===== src/rtl/glitch_sequencer_if.sv =====
// Serial register bus for glitch_sequencer; also supplies default command codes
// when the shared command header has not already defined them.
`ifndef SEQ_DELAY
`define SEQ_DELAY  8'h60
`endif
`ifndef SEQ_WIDTH
`define SEQ_WIDTH  8'h61
`endif
`ifndef SEQ_GAP
`define SEQ_GAP    8'h62
`endif
`ifndef SEQ_COUNT
`define SEQ_COUNT  8'h63
`endif
`ifndef SEQ_CTRL
`define SEQ_CTRL   8'h64
`endif
`ifndef SEQ_STATUS
`define SEQ_STATUS 8'h65
`endif

interface glitch_sequencer_if;
  logic [7:0]  reg_cmd;
  logic [15:0] reg_bytecount;
  logic [7:0]  reg_data_in;
  logic [7:0]  reg_data_out;
  logic        reg_read;
  logic        reg_write;

  modport master (
    output reg_cmd, reg_bytecount, reg_data_in, reg_read, reg_write,
    input  reg_data_out
  );

  modport slave (
    input  reg_cmd, reg_bytecount, reg_data_in, reg_read, reg_write,
    output reg_data_out
  );
endinterface


===== src/rtl/glitch_sequencer.sv =====
// Armed multi-pulse trigger sequencer: delay, then N pulses of width W separated by gap G.
// Optional auto-rearm (CTRL bit1, DONE->ARMED) is enabled by GLITCH_SEQ_AUTO_REARM_EN.
module glitch_sequencer #(
  parameter int unsigned CNT_W    = 24,
  parameter int unsigned PULSES_W = 8
) (
  input  logic                timerclk,
  input  logic                reset,
  input  logic                trigger_in,
  glitch_sequencer_if.slave   regs,
  output logic                glitch_out,
  output logic                busy,
  output logic                done
);

  localparam int unsigned CNT_BYTES = (CNT_W + 7) / 8;
  localparam int unsigned PADW      = CNT_BYTES * 8;

  typedef enum logic [2:0] {
    S_IDLE  = 3'd0,
    S_ARMED = 3'd1,
    S_DELAY = 3'd2,
    S_PULSE = 3'd3,
    S_GAP   = 3'd4,
    S_DONE  = 3'd5
  } state_e;

  state_e              state_q;
  logic [PADW-1:0]     delay_q, width_q, gap_q;
  logic [PULSES_W-1:0] count_q;
  logic                arm_q;
  logic                sticky_q;
  logic                trig_q;
  logic [CNT_W-1:0]    cnt_q;
  logic [CNT_W-1:0]    wk_w_q, wk_g_q;
  logic [PULSES_W-1:0] pulses_q;
  logic                glitch_q, busy_q, done_q;
`ifdef GLITCH_SEQ_AUTO_REARM_EN
  logic                rearm_q;
`endif

  logic                trig_edge;
  logic                ctrl_wr, arm_set, abort;
  logic [CNT_W-1:0]    delay_v, width_v, gap_v;
  logic [CNT_W-1:0]    width_m1, gap_m1;
  logic [PULSES_W-1:0] npulses;
  logic                rearm_bit;
  logic [7:0]          rd_data;

  assign trig_edge = trigger_in & ~trig_q;
  assign ctrl_wr   = regs.reg_write && (regs.reg_cmd == `SEQ_CTRL) && (regs.reg_bytecount == '0);
  assign arm_set   = ctrl_wr & regs.reg_data_in[0];
  assign abort     = ctrl_wr & ~regs.reg_data_in[0] & (state_q != S_IDLE);

  assign delay_v  = delay_q[CNT_W-1:0];
  assign width_v  = width_q[CNT_W-1:0];
  assign gap_v    = gap_q[CNT_W-1:0];
  assign width_m1 = (width_v == '0) ? '0 : width_v - CNT_W'(1);
  assign gap_m1   = (gap_v == '0) ? '0 : gap_v - CNT_W'(1);
  assign npulses  = (count_q == '0) ? PULSES_W'(1) : count_q;

`ifdef GLITCH_SEQ_AUTO_REARM_EN
  assign rearm_bit = rearm_q;
`else
  assign rearm_bit = 1'b0;
`endif

  // Configuration registers; out-of-range byte indices never match and are dropped
  always_ff @(posedge timerclk) begin
    if (reset) begin
      delay_q <= '0;
      width_q <= '0;
      gap_q   <= '0;
      count_q <= '0;
    end else if (regs.reg_write) begin
      case (regs.reg_cmd)
        `SEQ_DELAY:
          for (int unsigned i = 0; i < CNT_BYTES; i++)
            if (i == 32'(regs.reg_bytecount)) delay_q[i*8 +: 8] <= regs.reg_data_in;
        `SEQ_WIDTH:
          for (int unsigned i = 0; i < CNT_BYTES; i++)
            if (i == 32'(regs.reg_bytecount)) width_q[i*8 +: 8] <= regs.reg_data_in;
        `SEQ_GAP:
          for (int unsigned i = 0; i < CNT_BYTES; i++)
            if (i == 32'(regs.reg_bytecount)) gap_q[i*8 +: 8] <= regs.reg_data_in;
        `SEQ_COUNT:
          if (regs.reg_bytecount == '0) count_q <= PULSES_W'(regs.reg_data_in);
        default: ;
      endcase
    end
  end

  // The delay counter is loaded with D (not D-1): the extra DELAY cycle with cnt==0
  // is what places the first rising edge at t+D+1, and D=0 shares the same path.
  always_ff @(posedge timerclk) begin
    if (reset) begin
      state_q  <= S_IDLE;
      arm_q    <= 1'b0;
      sticky_q <= 1'b0;
      trig_q   <= 1'b0;
      cnt_q    <= '0;
      wk_w_q   <= '0;
      wk_g_q   <= '0;
      pulses_q <= '0;
      glitch_q <= 1'b0;
      busy_q   <= 1'b0;
      done_q   <= 1'b0;
`ifdef GLITCH_SEQ_AUTO_REARM_EN
      rearm_q  <= 1'b0;
`endif
    end else begin
      trig_q <= trigger_in;
      done_q <= 1'b0;
      if (abort) begin
        state_q  <= S_IDLE;
        glitch_q <= 1'b0;
        busy_q   <= 1'b0;
      end else begin
        case (state_q)
          S_IDLE:
            if (arm_q || arm_set) state_q <= S_ARMED;
          S_ARMED:
            if (trig_edge) begin
              cnt_q    <= delay_v;
              wk_w_q   <= width_m1;
              wk_g_q   <= gap_m1;
              pulses_q <= npulses;
              busy_q   <= 1'b1;
              state_q  <= S_DELAY;
            end
          S_DELAY:
            if (cnt_q == '0) begin
              glitch_q <= 1'b1;
              cnt_q    <= wk_w_q;
              state_q  <= S_PULSE;
            end else begin
              cnt_q <= cnt_q - CNT_W'(1);
            end
          S_PULSE:
            if (cnt_q == '0) begin
              glitch_q <= 1'b0;
              if (pulses_q <= PULSES_W'(1)) begin
                busy_q   <= 1'b0;
                done_q   <= 1'b1;
                sticky_q <= 1'b1;
                state_q  <= S_DONE;
              end else begin
                pulses_q <= pulses_q - PULSES_W'(1);
                cnt_q    <= wk_g_q;
                state_q  <= S_GAP;
              end
            end else begin
              cnt_q <= cnt_q - CNT_W'(1);
            end
          S_GAP:
            if (cnt_q == '0) begin
              glitch_q <= 1'b1;
              cnt_q    <= wk_w_q;
              state_q  <= S_PULSE;
            end else begin
              cnt_q <= cnt_q - CNT_W'(1);
            end
          S_DONE: begin
`ifdef GLITCH_SEQ_AUTO_REARM_EN
            if (rearm_q) begin
              state_q <= S_ARMED;
            end else begin
              arm_q   <= 1'b0;
              state_q <= S_IDLE;
            end
`else
            arm_q   <= 1'b0;
            state_q <= S_IDLE;
`endif
          end
          default: state_q <= S_IDLE;
        endcase
      end
      // A CTRL write takes precedence over the automatic arm clear in DONE
      if (ctrl_wr) begin
        arm_q <= regs.reg_data_in[0];
`ifdef GLITCH_SEQ_AUTO_REARM_EN
        rearm_q <= regs.reg_data_in[1];
`endif
        if (regs.reg_data_in[0]) sticky_q <= 1'b0;
      end
    end
  end

  always_comb begin
    rd_data = '0;
    if (regs.reg_read) begin
      case (regs.reg_cmd)
        `SEQ_DELAY:
          for (int unsigned i = 0; i < CNT_BYTES; i++)
            if (i == 32'(regs.reg_bytecount)) rd_data = delay_q[i*8 +: 8];
        `SEQ_WIDTH:
          for (int unsigned i = 0; i < CNT_BYTES; i++)
            if (i == 32'(regs.reg_bytecount)) rd_data = width_q[i*8 +: 8];
        `SEQ_GAP:
          for (int unsigned i = 0; i < CNT_BYTES; i++)
            if (i == 32'(regs.reg_bytecount)) rd_data = gap_q[i*8 +: 8];
        `SEQ_COUNT:
          if (regs.reg_bytecount == '0) rd_data = 8'(count_q);
        `SEQ_CTRL:
          if (regs.reg_bytecount == '0) rd_data = {6'b0, rearm_bit, arm_q};
        `SEQ_STATUS:
          if (regs.reg_bytecount == '0) rd_data = {3'b0, state_q, sticky_q, busy_q};
        default: ;
      endcase
    end
  end

  assign regs.reg_data_out = rd_data;
  assign glitch_out        = glitch_q;
  assign busy              = busy_q;
  assign done              = done_q;

endmodule


===== src/flat_wrapper.sv =====
// flat-port wrapper written by rule: the top's interface ports become plain ports
module glitch_sequencer_flat 
#(
  parameter int unsigned CNT_W    = 24,
  parameter int unsigned PULSES_W = 8
)
  (timerclk, reset, trigger_in, glitch_out, busy, done, regs_reg_cmd, regs_reg_bytecount, regs_reg_data_in, regs_reg_read, regs_reg_write, regs_reg_data_out);
  glitch_sequencer_if regs_i ();
  input  logic timerclk;
  input  logic reset;
  input  logic trigger_in;
  output logic glitch_out;
  output logic busy;
  output logic done;
  input wire logic [$bits(regs_i.reg_cmd)-1:0] regs_reg_cmd;
  input wire logic [$bits(regs_i.reg_bytecount)-1:0] regs_reg_bytecount;
  input wire logic [$bits(regs_i.reg_data_in)-1:0] regs_reg_data_in;
  input wire logic [$bits(regs_i.reg_read)-1:0] regs_reg_read;
  input wire logic [$bits(regs_i.reg_write)-1:0] regs_reg_write;
  output wire logic [$bits(regs_i.reg_data_out)-1:0] regs_reg_data_out;
  assign regs_i.reg_cmd = regs_reg_cmd;
  assign regs_i.reg_bytecount = regs_reg_bytecount;
  assign regs_i.reg_data_in = regs_reg_data_in;
  assign regs_i.reg_read = regs_reg_read;
  assign regs_i.reg_write = regs_reg_write;
  assign regs_reg_data_out = regs_i.reg_data_out;
  glitch_sequencer #(.CNT_W(CNT_W), .PULSES_W(PULSES_W)) u_core (.timerclk(timerclk), .reset(reset), .trigger_in(trigger_in), .regs(regs_i), .glitch_out(glitch_out), .busy(busy), .done(done));
endmodule

===== config.mk =====
export PLATFORM = ihp-sg13g2
export DESIGN_NAME = glitch_sequencer_flat
export DESIGN_NICKNAME = d
export VERILOG_FILES = /design/src/rtl/glitch_sequencer_if.sv /design/src/rtl/glitch_sequencer.sv /design/src/flat_wrapper.sv
export SDC_FILE = /design/constraint.sdc
export NUM_CORES = 1
export LEC_CHECK = 0
export BUFFER_PORTS_ARGS = -buffer_cell sg13g2_buf_4
export CORE_ASPECT_RATIO = 0.6
export CORE_MARGIN = 20
export CORE_UTILIZATION = 62
export DETAILED_ROUTE_END_ITERATION = 8
export GPL_ROUTABILITY_DRIVEN = 0
export PLACE_DENSITY_LB_ADDON = 0.3
export SLEW_MARGIN = 15
export SYNTH_ARGS = -nofsm -noshare
export SYNTH_HDL_FRONTEND = slang
export SYNTH_SLANG_ARGS = --single-unit
export TNS_END_PERCENT = 5

===== constraint.sdc =====
create_clock -name timerclk -period 2.1 [get_ports timerclk]
set_clock_uncertainty 0.2 [all_clocks]
set_input_delay 0.21 -clock timerclk [delete_from_list [all_inputs] [get_ports timerclk]]
set_output_delay 0.21 -clock timerclk [all_outputs]
set_load 0.01 [all_outputs]

==> impl_metrics.tcl <==
set metrics [dict create \
    place_area_um2 21100 \
    detailedPlace.worstSlack_ps 68.6 \
    synth_warnings 1 \
    min_path_type "in2reg" \
    ctsRootBufferMaster "buf_8" \
    clk_latency_ps 370 \
    wl_metal2_um 21500 \
    syn2layout_area_growth_pct 18.2 \
    grt_pass1_wl_um 74900 \
    yosys-top-cells-area "dfrbpq_1, a21oi_1, nand2_1" \
    fmax_ghz 0.501 \
    wl_per_cell_um 29.9 \
    finish.utilization_pct 75.9 \
    path_clk_slew_ps 30 \
    grt_pass1_vias 10600 \
    p_per_area_nw_per_um2 350 \
    relSlewSlack_pct 84.9 \
    worstSetupPathType "in2out" \
    rows 35 \
    fin_crit_ps 1990 \
    fp.dieH_um 177 \
    synth_ff_type "dfrbpq_1" \
    tns_ps 0 \
    ys_seq_area_share_pct 42.9 \
    cp_max_fo 8 \
    synth_seq_cells 169 \
    wl_metal4_um 3370 \
    antenna_cells 0 \
    start_util_pct 64.2 \
    post_synth_num_cell_types 38 \
    fin_crit_sh_pct 95.0 \
    vdd_ir_drop_max_uv 9620 \
    final_cells 1632 \
    drv_fanout 1 \
    cts_tree "built" \
    use_metal2_pct 30.9 \
    setup_viol 0 \
    avgSynthCellArea_um2 14.4 \
    top_usage_layer "Metal2" \
    place_inst 1563 \
    start_kind "input pin" \
    grt_overflow 0 \
    synthCells 1338 \
    core_um2 30100 \
    vias 10800 \
    routed-wl-metal3_um 22600 \
    p_leak_nw 594 \
    final_design_area_no_fill_um2 22800 \
    routed_wl_um 48900 \
    nets 1662 \
    postCtsSetupBuffers 0 \
    drive_gt1_share_pct 8.33 \
    grt_max_degree 17 \
    fin_ws_ps 106 \
    worstMarginPinSlew_ps 377 \
    drtAntennaViolNets 0 \
    rsz0062_at_grt "no" \
    cp-end-kind "primary output" \
    drt_iter0_markers 851 \
    synth_top_area_cell "dfrbpq_1" \
    tap-cell-count 0 \
    max-cap-violations 0 \
    htree_levels 5 \
    die_x_um 268 \
    cts_buffers 49 \
    yosysTopAreaCellShare_pct 42.9 \
    status "complete, but fails checks" \
    grtUsagemetal3_pct 22.9 \
    holdWs_ps 66.5 \
    syn_area_um2 19300 \
    avgViaCountPerCell 6.62 \
    cts_sinks 169 \
    hold_violations 0 \
    ios 48 \
    use_metal4_pct 0.566 \
    die_area_um2 47300 \
    drtPass1Iterations 5 \
    crit_arrival_ps 1580 \
    required_ps 1690 \
    antenna_found_initial 0 \
    failed_checks "fanout limit" \
    dp_hpwl_um 37500 \
    slew_viol_final 0 \
    power_mw 7.98 \
    portBuffers 47 \
    drt_drc_violations_left 0 \
    cts_buffer_depth 3 \
    grt_usage_pct 13.6 \
]
-- power by group --
part	total, mW	internal (mW)	switching, mW
clock	3.41	2.27	1.14
combinational	0.213	0.0668	0.146
sequential	4.36	4.36	0.000271
-- per-layer routing --
metal	share of wire (%)	vias up
Metal1	-	5186
Metal2	44	4888
Metal3	46	652
Metal4	6.9	78
Metal5	2.9	-
-- cell type report --
cell class,count,area [um^2]
clock inverter,9,49.0
fill,1311,7270
multi-input combinational,1001,9610
clock buffer,49,1500
timing repair buffer,204,1990
inverter,31,169
tie,169,1230
sequential,169,8280
-- worst max-delay path, stage by stage --
cell	delay, ps
buf_4	60
nor4_1	230
nand4_1	260
nor3_1	160
buf_2	170
nor2b_1	170
a221oi_1	90
a21oi_1	120
buf_4	120
-- worst paths after layout --
check,from,to,slack [ps],cells after the start
max,regs_reg_bytecount[5],regs_reg_data_out[3],110,9
min,regs_reg_cmd[0],u_core.arm_q,70,5
max reg2reg,u_core.cnt_q[4],u_core.cnt_q[19],120,9
min reg2reg,u_core.wk_g_q[5],u_core.wk_g_q[5],100,2
-- kinds of logic after synthesis --
kind of cell           share of synthesized area [%]
XOR/XNOR                                        2.71
buffers and inverters                           7.37
multiplexers                                    1.88
AND/OR/NAND/NOR                                 27.2
other                                         0.0376
AO/OA/AOI/OAI                                   18.0
flip-flops                                      42.9
-- registers in the layout, summed over array words and instances (netlist names), 3 cells and up --
signal and count:
u_core.count_q 8, u_core.gap_q 24, u_core.state_q 3, u_core.wk_g_q 24, u_core.pulses_q 8, u_core.delay_q 24, u_core.cnt_q 24, u_core.width_q 24
u_core.wk_w_q 24
-- synth_stat cells (all sizes together), types with 13 or more instances --
library cell	n
xor2	23
a221oi	27
dfrbpq	169
a22oi	21
o21ai	100
buf	136
nor2	54
nand4	21
nor3	39
nor4	35
mux2	20
a21o	13
inv	31
a21oi	195
xnor2	13
nand3	73
nand2b	27
or2	17
nor2b	33
nand2	223
and2	28
-- cells in the final DEF, fill, tap and decap left out, types with 4 or more instances in the layout --
cell	Yosys	final
a21o_1	12	12
a21oi_1	194	194
a221oi_1	27	27
a22oi_1	21	21
and2_1	28	28
and3_1	8	8
and4_1	8	8
buf_1	97	125
buf_16	2	16
buf_2	24	17
buf_4	7	50
buf_8	6	34
dfrbpq_1	169	169
dlygate4sd3_1	0	11
inv_1	31	40
mux2_1	20	20
nand2_1	222	222
nand2b_1	26	26
nand3_1	73	73
nand3b_1	4	4
nand4_1	21	21
nor2_1	52	52
nor2b_1	33	33
nor3_1	35	35
nor3_2	4	4
nor4_1	27	26
nor4_2	8	9
o21ai_1	100	100
or2_1	17	17
or3_1	9	9
or4_1	10	10
tiehi	1	169
xnor2_1	13	13
xor2_1	23	23
-- what timing repair did --
item	4_1_cts	5_1_grt
endpoints found under the hold margin	32	0
setup endpoints to repair	0	20
hold buffers	11	0
resized for setup	0	3
Power figures use the tool's default switching activity.
